$ cat config.mk
export PLATFORM = asap7
export DESIGN_NAME = serial_receiver
export DESIGN_NICKNAME = d
export VERILOG_FILES = /design/src/rtl/serial_receiver.sv
export SDC_FILE = /design/constraint.sdc
export NUM_CORES = 1
export LEC_CHECK = 0
export ABC_CLOCK_PERIOD_IN_PS = 220
export BUFFER_PORTS_ARGS = -buffer_cell BUFx2_ASAP7_75t_R
export CORE_ASPECT_RATIO = 0.6
export CORE_MARGIN = 1.5
export CORE_UTILIZATION = 30
export CORNER = BC
export CTS_BUF_LIST = BUFx8_ASAP7_75t_R
export CTS_CLUSTER_SIZE = 10
export DETAILED_ROUTE_END_ITERATION = 8
export GPL_TIMING_DRIVEN = 0
export PLACE_DENSITY = 0.58
export REMOVE_ABC_BUFFERS = 1
export SLEW_MARGIN = 15
export SYNTH_ARGS = -nofsm -noshare
export SYNTH_HDL_FRONTEND = slang
export SYNTH_SLANG_ARGS = --single-unit
$ cat constraint.sdc
# times in ps, capacitances in fF
create_clock -name clk_x4 -period 220 [get_ports clk_x4]
set_input_delay 11 -clock clk_x4 [delete_from_list [all_inputs] [get_ports clk_x4]]
set_output_delay 11 -clock clk_x4 [all_outputs]
set_load 10 [all_outputs]
$ cat src/rtl/serial_receiver.sv
// Serial receiver for 8N1 frames, LSB first, oversampled at 4 clocks per bit.
//
// Ports:
//   clk_x4   in   oversampling clock (4x bit rate), rising edge
//   rst_x    in   asynchronous active-low reset
//   i_rx     in   serial line, idle high, asynchronous to clk_x4
//   o_data   out  last good byte, held until the next good frame
//   o_valid  out  one-cycle pulse when o_data updates
//   o_busy   out  high while a frame is in progress
//   o_error  out  one-cycle pulse when the stop bit is sampled low
//
// The start-detect edge t0 is the edge that sees the synchronised line low in
// StIdle. The phase counter is 0 at t0 and advances every non-idle cycle, so
// phase==1 lands on t0+2+4k, roughly the middle of each bit cell.
module serial_receiver (
  input  logic       clk_x4,
  input  logic       rst_x,
  input  logic       i_rx,
  output logic [7:0] o_data,
  output logic       o_valid,
  output logic       o_busy,
  output logic       o_error
);

  typedef enum logic [2:0] {
    StIdle,
    StStart,
    StData,
    StStop,
    StBreak
  } state_e;

  state_e     state_q, state_d;
  logic       rx_m_q;
  logic       rx_s_q;  // second synchroniser flop; the only line value used
  logic [1:0] phase_q;
  logic [2:0] bit_cnt_q;
  logic [7:0] shift_q;
  logic       sample;

  assign sample = (phase_q == 2'd1);

  always_comb begin
    state_d = state_q;
    unique case (state_q)
      StIdle:  if (!rx_s_q) state_d = StStart;
      StStart: if (sample) state_d = rx_s_q ? StIdle : StData;
      StData:  if (sample && (bit_cnt_q == 3'd7)) state_d = StStop;
      StStop:  if (sample) state_d = rx_s_q ? StIdle : StBreak;
      // A low line after a framing error is not a new start; wait for idle.
      StBreak: if (rx_s_q) state_d = StIdle;
      default: state_d = StIdle;
    endcase
  end

  always_ff @(posedge clk_x4 or negedge rst_x) begin
    if (!rst_x) begin
      rx_m_q    <= 1'b1;
      rx_s_q    <= 1'b1;
      state_q   <= StIdle;
      phase_q   <= 2'd0;
      bit_cnt_q <= 3'd0;
      shift_q   <= 8'h00;
      o_data    <= 8'h00;
      o_valid   <= 1'b0;
      o_error   <= 1'b0;
      o_busy    <= 1'b0;
    end else begin
      rx_m_q  <= i_rx;
      rx_s_q  <= rx_m_q;
      state_q <= state_d;
      o_valid <= 1'b0;
      o_error <= 1'b0;
      // Covers both the leaving edge and the return edge, so busy drops one
      // cycle after the FSM is back in StIdle.
      o_busy  <= (state_d != StIdle) || (state_q != StIdle);

      // Held at 0 in idle, which also makes it 0 right after t0.
      if (state_q == StIdle) phase_q <= 2'd0;
      else                   phase_q <= phase_q + 2'd1;

      unique case (state_q)
        StStart: begin
          if (sample && !rx_s_q) bit_cnt_q <= 3'd0;
        end
        StData: begin
          if (sample) begin
            shift_q   <= {rx_s_q, shift_q[7:1]};
            bit_cnt_q <= bit_cnt_q + 3'd1;
          end
        end
        StStop: begin
          if (sample) begin
            if (rx_s_q) begin
              o_data  <= shift_q;
              o_valid <= 1'b1;
            end else begin
              o_error <= 1'b1;
            end
          end
        end
        default: ;
      endcase
    end
  end

endmodule

Word-level counts from Yosys, hierarchy flattened
Index checks and enable logic that the tools add are counted.
{"block": "op_classes", "add_sub_neg": 2, "eq_ne": 8, "n_mux": 18, "reduce_logical": 11}
{"cell": "$mux 3", "n": 8}
{"cell": "$pmux 3 s5", "n": 1}
{"cell": "$eq 3x2->1 const B", "n": 2}
{"cell": "$eq 3x3->1 const B", "n": 2}
{"cell": "$mux 1", "n": 6}
{"cell": "$pmux 3 s2", "n": 1}
{"cell": "$reduce_and 3->1", "n": 2}
{"cell": "$reduce_bool 3->1", "n": 2}
{"cell": "$mux 2", "n": 2}
{"cell": "$ne 2x2->1 const B", "n": 2}
{"cell": "$add 3x1->3 const B", "n": 1}
{"cell": "$eq 3x1->1 const B", "n": 1}
{"cell": "$logic_not 3->1", "n": 1}
{"cell": "$add 2x1->2 const B", "n": 1}
{"cell": "$eq 2x1->1 const B", "n": 1}
{"cell": "$logic_and 1x1->1", "n": 2}
{"cell": "$reduce_and 2->1", "n": 1}
{"cell": "$reduce_bool 2->1", "n": 1}
{"cell": "$logic_not 1->1", "n": 1}
{"cell": "$logic_or 1x1->1", "n": 1}
{"block": "totals", "regBits": 29, "inputBits": 3, "output_inout_bits": 11, "word_cells": 49}

Depth between registers and ports, before layout
Gate-level depths: netlist of run 1.
{"block": "depth", "depth_word": 6, "ltp_mapped": 6, "depth_no_buf": 4}

Worst setup path after synthesis of run 1
Ideal clock, no wire load.
{"block": "synth_path", "kind": "reg2reg", "start": "register rx_s_q", "end": "register o_data[1]", "setup_time_ps": 15.1, "arrival_time_ps": 145.0, "required_ps": 204.9, "slack_ps": 59.9, "path_stages_with_launch": 6, "n_path_buf": 1, "period_less_slack_ps": 160.1, "cell_sequence": "DFFASRHQNx1 -> OR3x1 -> OR4x1 -> BUFx6f -> AND2x2 -> AOI21x1"}
{"block": "synth_via", "elab_chain_cells": 1}
{"item": "start, declared", "line": "35", "source": "logic rx_s_q;"}
{"item": "start signal, assigned", "line": "70", "source": "rx_s_q <= rx_m_q;"}
{"item": "$reduce_and 3->1 (no line)"}
{"item": "end signal, assigned", "line": "95", "source": "o_data <= shift_q;"}
{"item": "end, declared", "line": "19", "source": "output logic [7:0] o_data,"}
No other way between the ends.
A chain may end at the register's enable or synchronous reset.

Final worst setup path of run 1
{"block": "layout_path", "start": "register state_q[1]", "end": "register o_data[5]"}
{"block": "layout_via", "elab_chain_cells": 2}
{"item": "start, declared", "line": "33", "source": "state_e state_q, state_d;"}
{"item": "start signal, assigned", "line": "60", "source": "state_q <= StIdle;"}
{"item": "start signal, assigned", "line": "71", "source": "state_q <= state_d;"}
{"item": "$eq 3x2->1", "line": "82", "source": "unique case (state_q)"}
{"item": "$reduce_and 3->1 (no line)"}
No other way between the ends.

==> results of run 1 <==
-- repair_timing --
action / CTS / global route
hold buffers: 4 / 0
endpoints found under the hold margin: 28 / 0
resized for setup: 0 / 0
setup buffers: 0 / 0
-- final timing paths --
kind                             from         to  slack, ps  depth (start not counted)
setup / recovery           state_q[1]  o_data[5]         28                          4
setup reg to reg           state_q[1]  o_data[5]         28                          4
hold / removal                  rst_x     o_busy          1                          2
min in group clk_x4              i_rx     rx_m_q         11                          4
hold reg to reg                rx_m_q     rx_s_q         32                          1
max in group asynchronous       rst_x     rx_s_q        179                          2
-- metrics by stage --
stage / worst slack, ps / util, % / power [mW] / instance area [um^2]
6_report: 28.1 / 38.3 / 1.02 / 23.3
5_1_grt: 24.9 / 38.3 / 1.06 / 23.3
4_1_cts: 30.0 / 38.3 / 1.03 / 23.3
3_5_place_dp: 31.2 / 36.1 / 0.848 / 22.0
3_3_place_gp: 32.6 / 36.1 / 0.840 / 22.0
2_1_floorplan: 43.3 / - / 0.774 / 19.8
-- report_power, final --
part           internal [mW]  switching (mW)
combinational          0.177           0.251
sequential             0.323          0.0919
clock                  0.106          0.0716
total                  0.606           0.414
-- critical path: stages, from the launching register on --
cell and delay (ps):
DFFASRHQNx1 63, OR3x1 28, OR4x1 48, AND2x2 26
AOI21x1 9
-- cells in the final DEF, fill, tap and decap left out, types with 2 or more instances in the layout --
cell type | netlist | layout
BUFx8 | 0 | 5
OR3x1 | 3 | 3
INVx1 | 20 | 21
AOI21x1 | 15 | 15
AO221x1 | 2 | 2
BUFx2 | 0 | 17
NAND2x1 | 2 | 2
AND3x1 | 7 | 7
DFFASRHQNx1 | 29 | 29
TIEHIx1 | 1 | 29
OR2x2 | 2 | 2
NOR2x1 | 3 | 3
AND2x2 | 20 | 20
AO21x1 | 3 | 3
INVx2 | 1 | 3
-- registers in the layout, indices dropped and copies added, names as in the netlist --
| signal | flops |
|---|---|
| state_q | 3 |
| o_data | 8 |
| rx_s_q | 1 |
| shift_q | 8 |
| o_valid | 1 |
| phase_q | 2 |
| bit_cnt_q | 3 |
| o_error | 1 |
| rx_m_q | 1 |
| o_busy | 1 |
-- cells by family after synthesis --
logic type                count (synthesis)
DFF                                      29
AOI/OAI and AO/OA                        23
xor gates and xnor gates                  1
buffers and inverters                    27
other                                     1
and+or+nand+nor                          41
-- cell type report --
type / instances / area, um^2
inverters: 22 / 1.02
repair buffers: 17 / 1.24
fillers: 296 / 37.6
clock buffers: 5 / 0.875
clock inverters: 3 / 0.160
flip-flops and latches: 29 / 11.0
tie cells: 29 / 1.27
well taps: 44 / 1.28
multi-input cells: 65 / 6.50
-- metal layers --
metal | global-route usage (%) | share of wire, % | vias up
M3 | 5.45 | 42 | 58
M5 | 1.03 | 2.0 | 0
M1 | - | - | 452
M4 | 1.91 | 9.1 | 12
M6 | 0 | 0 | 0
M2 | 7.65 | 46 | 622
M7 | 0 | 0 | -
==> flow_metrics.py, run 1 <==
metrics = {
    "clocking": {
        "clkSlewWorstSetupHoldPaths_ps": 10,
        "cts_tree": "built",
        "cts_buffers": 5,
        "ctsHtreeMaxLevel": 2,
        "cts_root_buf": "BUFx8",
        "cts.sinks": 29,
        "cts_buffer_depth": 2,
        "insertion_delay_ps": 35,
    },
    "floorplanning": {
        "num_io_pins": 14,
        "dieArea_um2": 122,
        "die_w_um": 13.3,
        "row_count": 22,
        "coreArea_um2": 60.9,
        "start_util_pct": 31.4,
        "die_h_um": 9.18,
    },
    "drt": {
        "postRouteAntennaNets": 0,
        "wl_m3_um": 126,
        "wl_m2_um": 136,
        "vias": 1144,
        "drt_wl_total_um": 297,
        "vias_per_cell": 5.35,
        "drc_errors": 0,
        "dr.pass1.iters": 3,
        "drt-initial-drc-count": 17,
        "wire_per_inst_um": 1.39,
        "wl_m4_um": 27,
    },
    "yosys": {
        "ys_seq_area_share_pct": 57.5,
        "yosysTopAreaCellShare_pct": 57.5,
        "yosys.area_share.simple_pct": 19.2,
        "synth-xor-area-share_pct": 0.839,
        "synth-adder-area-share_pct": 0,
        "synthCells": 122,
        "synthMostInstantiatedCell": "DFFASRHQNx1",
        "synthesis.area_um2": 19.1,
        "synth_comb_area_leader": "simple AND/OR/NAND/NOR gates",
        "ys_top_cells_by_count": "DFFASRHQNx1 (29), AND2x2 (20), INVx1 (20), AOI21x1 (15), AND3x1 (7)",
        "synth_seq_cells": 29,
        "synthArstFlopShare_pct": 100,
        "synth_ff_type": "DFFASRHQNx1",
        "synth_area_leaders": "DFFASRHQNx1 (58%), AND2x2 (9.2%), AOI21x1 (9.2%)",
        "yosysUniqueCellTypes": 24,
        "synth_warnings": 1,
        "syn_area_per_cell_um2": 0.157,
        "synth.largest_area_cell": "DFFASRHQNx1",
        "synth_compound_area_share_pct": 14.0,
    },
    "job": {
        "drv_cap": 0,
    },
    "global_route": {
        "grt_first_pass_wirelength_um": 517,
        "grt_pass1_vias": 1134,
        "grt_use_total_pct": 3.25,
        "grt_start_max_net_pins": 30,
        "grt-ovfl-total": 0,
    },
    "critical_path": {
        "arrival_ps": 213,
        "crit_required_ps": 241,
        "crit_path_end_kind": "flip-flop",
        "worst-setup-path-type": "flip-flop to flip-flop",
        "critPathMaxFanout": 9,
        "crit_path_start_kind": "flip-flop",
    },
    "cells_and_area": {
        "area_delta_synth_final_pct": 22.1,
        "antenna_cells": 0,
        "layout-drive-gt1-share_pct": 30.0,
        "final_cells": 214,
        "nets": 172,
    },
    "sta": {
        "worst-slew-pin-transition_ps": 95.6,
        "post-route-min-period_ps": 192,
        "finClkSkew_ps": 1.57,
        "rsz0062_at_grt": "false",
        "finalCritPeriodShare_pct": 87.2,
        "final.setup.tns_ps": 0,
        "setup_viol": 0,
        "whs_ps": 1.47,
        "hold_viol": 0,
        "finalMaxSlewViolations": 0,
        "fmax_mhz": 5210,
        "relSlewSlack_pct": 70.1,
    },
    "power_and_ir_drop": {
        "irDropWorstVdd_uv": 12400,
        "powerDensity_nw_per_um2": 43700,
        "power.leakage_nw": 10.5,
    },
    "placed_design": {
        "gp_congestion": 0.500,
        "io_buffers": 13,
        "hpwlAfterDp_um": 217,
        "dp_cells": 202,
    },
    "run_status": {
        "status": "finished, final reports clean",
    },
    "hold_path": {
        "hold_path.class": "primary input to asynchronous set/reset pin",
    },
}
Note: power is estimated with default switching activity, not from simulation.
==> run 2: changes to the inputs <==
--- a/config.mk
+++ b/config.mk
@@ -9,13 +9,12 @@
 export BUFFER_PORTS_ARGS = -buffer_cell BUFx2_ASAP7_75t_R
 export CORE_ASPECT_RATIO = 0.6
 export CORE_MARGIN = 1.5
-export CORE_UTILIZATION = 30
+export CORE_UTILIZATION = 60
 export CORNER = BC
 export CTS_BUF_LIST = BUFx8_ASAP7_75t_R
 export CTS_CLUSTER_SIZE = 10
 export DETAILED_ROUTE_END_ITERATION = 8
-export GPL_TIMING_DRIVEN = 0
-export PLACE_DENSITY = 0.58
+export PLACE_DENSITY = 0.92
 export REMOVE_ABC_BUFFERS = 1
 export SLEW_MARGIN = 15
 export SYNTH_ARGS = -nofsm -noshare
==> run 2 against run 1 <==
Power grew 1.5%. Clock power about the same. Largest power group unchanged. Cell area shrank 1.0%. First-iteration DRC count increased to 2.9 times the previous value. Worst hold slack worse by 1.4 ps. Register-to-register slack gained 2 ps. Critical path type unchanged. Critical endpoint is now o_data[2]. Core utilization rose by 41 points. Flip-flop and latch count stayed put. Wire length rose by 7.1%. Sequential power is 1% higher. Non-clock buffer count is 2 higher.
==> flow_metrics.py, run 2 (synthesized netlist as in run 1, its figures left out) <==
metrics = {
    "placed_design": {
        "place_ws_ps": 33.9,
        "dp_cells": 190,
        "place_area_um2": 21.8,
        "gp_congestion": 0.500,
        "hpwlAfterDp_um": 233,
        "io_buffers": 13,
    },
    "clocking": {
        "cts_root_buf": "BUFx8",
        "cts_buffers": 5,
        "post-cts-setup-buffer-count": 0,
        "cts.sinks": 29,
        "clkSlewWorstSetupHoldPaths_ps": 10,
        "ctsHtreeMaxLevel": 2,
        "cts_buffer_depth": 2,
        "cts_resized": 0,
        "cts_tree": "built",
        "insertion_delay_ps": 36,
    },
    "critical_path": {
        "crit_path_end_kind": "flip-flop",
        "critPathMaxStageDelay_ps": 64,
        "arrival_ps": 211,
        "critPathMaxFanout": 9,
        "crit_path_start_kind": "flip-flop",
        "reg2reg_slack_ps": 30,
        "worst-setup-path-type": "flip-flop to flip-flop",
        "crit_required_ps": 241,
        "cp_cell_sequence": "OR3x1, OR4x1, AND2x2, AOI21x1",
        "slowest_stage": "DFFASRHQNx1",
    },
    "cells_and_area": {
        "final_cells": 202,
        "antenna_cells": 0,
        "nets": 174,
        "finish.utilization_pct": 78.9,
        "layout-drive-gt1-share_pct": 30.8,
        "final_cell_mix": "DFFASRHQNx1 (29), TIEHIx1 (29), INVx1 (21)",
        "stdcell_area_um2": 23.1,
        "area_delta_synth_final_pct": 20.9,
        "reg.largest.list": "o_data: 8 flops, shift_q: 8 flops",
    },
    "drt": {
        "vias_per_cell": 6.02,
        "wire_per_inst_um": 1.57,
        "drc_errors": 0,
        "drt-initial-drc-count": 50,
        "drt_wl_total_um": 318,
        "wl_m3_um": 159,
        "vias": 1216,
        "dr.pass1.iters": 3,
        "postRouteAntennaNets": 0,
        "wl_m2_um": 110,
        "wl_m4_um": 40,
    },
    "sta": {
        "post-route-min-period_ps": 190,
        "final.setup.tns_ps": 0,
        "worst-slew-pin-transition_ps": 93.8,
        "setup_viol": 0,
        "hold_viol": 0,
        "finClkSkew_ps": 2.04,
        "finalMaxSlewViolations": 0,
        "rsz0062_at_grt": "false",
        "finalCritPeriodShare_pct": 86.3,
        "fmax_mhz": 5270,
        "relSlewSlack_pct": 70.7,
        "finalWorstSetupSlack_ps": 30.2,
    },
    "power_and_ir_drop": {
        "powerDensity_nw_per_um2": 44800,
        "irDropWorstVdd_uv": 7800,
        "power.leakage_nw": 10.7,
    },
    "global_route": {
        "grt-ovfl-total": 0,
        "grt_use_total_pct": 5.73,
        "grt_start_max_net_pins": 30,
        "grt_pass1_vias": 1158,
        "grt_first_pass_wirelength_um": 538,
    },
    "hold_path": {
        "hold_path.class": "primary input to asynchronous set/reset pin",
    },
    "run_status": {
        "status": "finished, final reports clean",
    },
    "floorplanning": {
        "die_w_um": 10.3,
        "num_io_pins": 14,
        "start_util_pct": 65.2,
        "coreArea_um2": 29.3,
        "row_count": 15,
        "die_h_um": 7.37,
        "dieArea_um2": 75.8,
    },
    "job": {
        "drv_cap": 0,
    },
}
[run 2: cell count changes in the layout (fill, tap and decap cells not counted)]
cell   delta
BUFx3     +2
[run 2: report_power, final]
group	total [mW]	leakage (nW)	switching [mW]	internal, mW
Clock	0.180	0.843	0.0734	0.106
Combinational	0.436	6.40	0.257	0.179
Sequential	0.419	3.46	0.0963	0.323
[run 2: per-layer routing]
layer	vias to the layer above	GRT usage, %	part of all wire (%)
M1	456	-	-
M2	642	11.6	35
M7	-	0	0
M6	0	0	0
M5	0	1.89	2.2
M4	17	2.79	13
M3	101	11.7	50
[run 2: critical path: cells and delay by family (launching register included)]
kind	cells	cell delay (ps)
and+or+nand+nor	3	101
DFF	1	64
AOI/OAI and AO/OA	1	9
[run 2: area by class of cell]
cell class / instances / area (um^2)
Inverter: 22 / 1.02
Tap cell: 30 / 0.875
Sequential cell: 29 / 11.0
Clock inverter: 3 / 0.160
Tie cell: 29 / 1.27
Fill cell: 141 / 6.20
Multi-Input combinational cell: 65 / 6.50
Clock buffer: 5 / 0.875
Timing Repair Buffer: 19 / 1.41
[run 2: stage by stage]
step	hold WS, ps	power, mW
final	0.113	1.04
after global routing	2.48	1.06
after CTS	2.34	1.04
after detailed placement	12.5	0.854
after global placement	12.2	0.842
after floorplan	-14.8	0.774
[run 2: path summary, 6_finish.rpt]
kind | start | depth (start not counted) | to
setup / recovery | state_q[1] | 4 | o_data[2]
hold / removal | rst_x | 2 | shift_q[3]
setup reg to reg | state_q[1] | 4 | o_data[2]
hold reg to reg | rx_m_q | 1 | rx_s_q
max in group asynchronous | rst_x | 2 | rx_m_q
min in group clk_x4 | i_rx | 4 | rx_m_q
[run 2: repair_timing]
action,CTS,global route
endpoints found under the hold margin,28,0
hold buffers,4,0
setup endpoints to repair,0,0
==> run 3: changes to the inputs <==
--- a/config.mk
+++ b/config.mk
@@ -5,16 +5,17 @@
 export SDC_FILE = /design/constraint.sdc
 export NUM_CORES = 1
 export LEC_CHECK = 0
+export ABC_AREA = 1
 export ABC_CLOCK_PERIOD_IN_PS = 220
 export BUFFER_PORTS_ARGS = -buffer_cell BUFx2_ASAP7_75t_R
 export CORE_ASPECT_RATIO = 0.6
 export CORE_MARGIN = 1.5
-export CORE_UTILIZATION = 60
+export CORE_UTILIZATION = 61
 export CORNER = BC
 export CTS_BUF_LIST = BUFx8_ASAP7_75t_R
 export CTS_CLUSTER_SIZE = 10
 export DETAILED_ROUTE_END_ITERATION = 8
-export PLACE_DENSITY = 0.92
+export PLACE_DENSITY = 0.93
 export REMOVE_ABC_BUFFERS = 1
 export SLEW_MARGIN = 15
 export SYNTH_ARGS = -nofsm -noshare
==> run 3 against run 2 <==
Count of clock-buffer cells in the layout unchanged. Wire length decreased by 2.5%. Cell area grew 7.2%. Area after synthesis rose by 8.4%. Clock power about the same. Maximum frequency is 0.86% higher. Synthesized cell count is 9.0% higher. Via count grew 0.25%. Global-route usage shrank 0.35 points. Sequential power decreased by 20%. Die area rose by 4.3%. First-iteration DRC count is 48% lower. Critical path type unchanged. Largest power group unchanged. Highest routed layer unchanged.
==> flow_metrics.py, run 3 <==
metrics = {
    "run_status": {
        "status": "finished, final reports clean",
    },
    "sta": {
        "post-route-min-period_ps": 188,
        "fmax_mhz": 5310,
        "rsz0062_at_grt": "false",
        "hold_viol": 0,
        "finalWorstSetupSlack_ps": 31.8,
        "finClkSkew_ps": 1.60,
        "finalCritPeriodShare_pct": 85.5,
        "setup_viol": 0,
        "finalMaxSlewViolations": 0,
        "whs_ps": 0.929,
        "worst-slew-pin-transition_ps": 94.3,
        "final.setup.tns_ps": 0,
        "relSlewSlack_pct": 70.5,
    },
    "cells_and_area": {
        "layout-drive-gt1-share_pct": 22.2,
        "finish.utilization_pct": 76.4,
        "fill_cells": 143,
        "area_delta_synth_final_pct": 19.6,
        "reg.largest.list": "o_data: 8 flops, shift_q: 8 flops",
        "nets": 187,
        "final_cells": 217,
        "antenna_cells": 0,
        "final_cell_mix": "DFFASRHQNx1 (29), TIEHIx1 (29), INVx1 (23)",
    },
    "placed_design": {
        "dp_cells": 205,
        "io_buffers": 13,
        "place_ws_ps": 34.8,
        "gp_congestion": 0.493,
        "hpwlAfterDp_um": 231,
    },
    "yosys": {
        "synth_ff_type": "DFFASRHQNx1",
        "synth_seq_cells": 29,
        "synth_area_leaders": "DFFASRHQNx1 (53%), NOR2x1 (7.6%), OAI21x1 (6.2%)",
        "synthCells": 133,
        "ys_top_cells_by_count": "DFFASRHQNx1 (29), INVx1 (22), NOR2x1 (18), NAND2x1 (12), OAI21x1 (11)",
        "yosysUniqueCellTypes": 20,
        "ys_seq_area_share_pct": 53.1,
        "synthMostInstantiatedCell": "DFFASRHQNx1",
        "synthesis.area_um2": 20.7,
        "synth_warnings": 1,
        "syn_area_per_cell_um2": 0.156,
        "synth.largest_area_cell": "DFFASRHQNx1",
        "synthArstFlopShare_pct": 100,
        "yosysTopAreaCellShare_pct": 53.1,
    },
    "clocking": {
        "cts_tree": "built",
        "ctsHtreeMaxLevel": 2,
        "cts_buffer_depth": 2,
        "post-cts-setup-buffer-count": 0,
        "cts.sinks": 29,
        "cts_buffers": 5,
        "clkSlewWorstSetupHoldPaths_ps": 10,
        "insertion_delay_ps": 35,
        "cts_root_buf": "BUFx8",
    },
    "critical_path": {
        "reg2reg_slack_ps": 32,
        "worst_r2r_path_depth": 5,
        "crit_path_end_kind": "flip-flop",
        "worstSetupStartpoint": "state_q[2]",
        "crit_path_start_kind": "flip-flop",
        "worst-setup-path-type": "flip-flop to flip-flop",
        "crit_required_ps": 242,
        "reg2reg_from": "state_q[2]",
        "timing.rr.end": "shift_q[5]",
        "critPathMaxFanout": 9,
        "slowest_stage": "DFFASRHQNx1",
        "path_delay_family": "simple AND/OR/NAND/NOR gates",
        "arrival_ps": 210,
        "critPathMaxStageDelay_ps": 65,
        "critPathBufInv": 1,
        "cp_cell_sequence": "NAND3x2, NOR2x2, BUFx3, NOR2x1, AO21x1",
    },
    "floorplanning": {
        "die_h_um": 7.51,
        "coreArea_um2": 32.4,
        "dieArea_um2": 79.1,
        "start_util_pct": 63.9,
        "num_io_pins": 14,
        "row_count": 16,
        "die_w_um": 10.5,
    },
    "drt": {
        "vias_per_cell": 5.62,
        "vias": 1219,
        "dr.pass1.iters": 4,
        "wire_per_inst_um": 1.43,
        "postRouteAntennaNets": 0,
        "drt-initial-drc-count": 26,
        "drc_errors": 0,
        "drt_wl_total_um": 310,
    },
    "global_route": {
        "grt_first_pass_wirelength_um": 533,
        "grt-ovfl-total": 0,
        "grt_pass1_vias": 1137,
        "grt_start_max_net_pins": 30,
        "grt_use_total_pct": 5.38,
    },
    "hold_path": {
        "hold_path.class": "primary input to asynchronous set/reset pin",
    },
    "power_and_ir_drop": {
        "power.leakage_nw": 10.7,
        "clkPwrFrac_pct": 19.5,
        "p_switching_mw": 0.416,
        "internal_power_mw": 0.502,
        "seqPwrFrac_pct": 36.5,
        "p_comb_share_pct": 44.0,
        "irDropWorstVdd_uv": 8330,
        "powerDensity_nw_per_um2": 37100,
        "swShare_pct": 45.3,
    },
    "job": {
        "drv_cap": 0,
    },
}
==> run 3: cell count changes after synthesis, moves of 3 or more <==
cell	previous run	this run
NAND3x1	0	3
OAI21x1	1	11
NAND2x1	2	12
AOI21x1	15	10
AND2x2	20	1
AND3x1	7	2
BUFx3	3	0
NOR2x2	0	3
OR3x1	3	0
NOR2x1	3	18
AO21x1	3	7
==> run 3: what timing repair did <==
action / CTS / global route
endpoints found under the hold margin: 28 / 0
hold buffers: 4 / 0
resized for setup: 0 / 0
==> run 3: layout make-up <==
cell class                      instances  area [um^2]  share of cell area [%]
Sequential cell                        29         11.0                    44.4
Multi-Input combinational cell         74         7.92                    32.0
Timing Repair Buffer                   19         1.41                    5.71
Tie cell                               29         1.27                    5.12
Inverter                               26         1.21                    4.89
Tap cell                               32        0.933                    3.77
Clock buffer                            5        0.875                    3.53
Clock inverter                          3        0.160                   0.647
==> run 3: stage by stage <==
step	total power, mW	instance area, um^2
after floorplan	0.674	21.4
after global placement	0.731	23.4
after detailed placement	0.741	23.4
after CTS	0.921	24.8
after global routing	0.946	24.8
final	0.918	24.8
==> run 3: logic make-up (layout without fill, tap and decap cells) <==
logic type,Yosys count,after routing,share of synthesized area [%]
XOR/XNOR,1,1,0.774
AO/OA/AOI/OAI,31,31,16.3
buffers and inverters,29,53,8.52
other,1,29,0.211
AND/OR/NAND/NOR,42,42,21.2
flip-flops,29,29,53.1
==> run 3: per-layer routing <==
metal  wire (um)  global-route usage, %  vias to the layer above
M1             -                      -                      477
M2           114                   11.7                      659
M3           156                   10.3                       71
M4            29                   2.34                       12
M5            10                   2.07                        0
M6             0                      0                        0
M7             0                      0                        -
==> run 3: how the worst max path moves through the flow <==
stage                    to  cells past startpoint
6_report         shift_q[5]                      5
5_1_grt          shift_q[5]                      5
4_1_cts          shift_q[5]                      5
2_1_floorplan  bit_cnt_q[0]                      5
3_3_place_gp     shift_q[5]                      5
3_5_place_dp     shift_q[6]                      5
==> run 3: power by group through the flow <==
stage	registers (mW)	logic [mW]	clock network, mW
CTS	0.335	0.406	0.180
detailed placement	0.338	0.402	0
global placement	0.336	0.396	0
global route	0.339	0.419	0.188
finish	0.335	0.404	0.179
floorplan	0.330	0.344	0
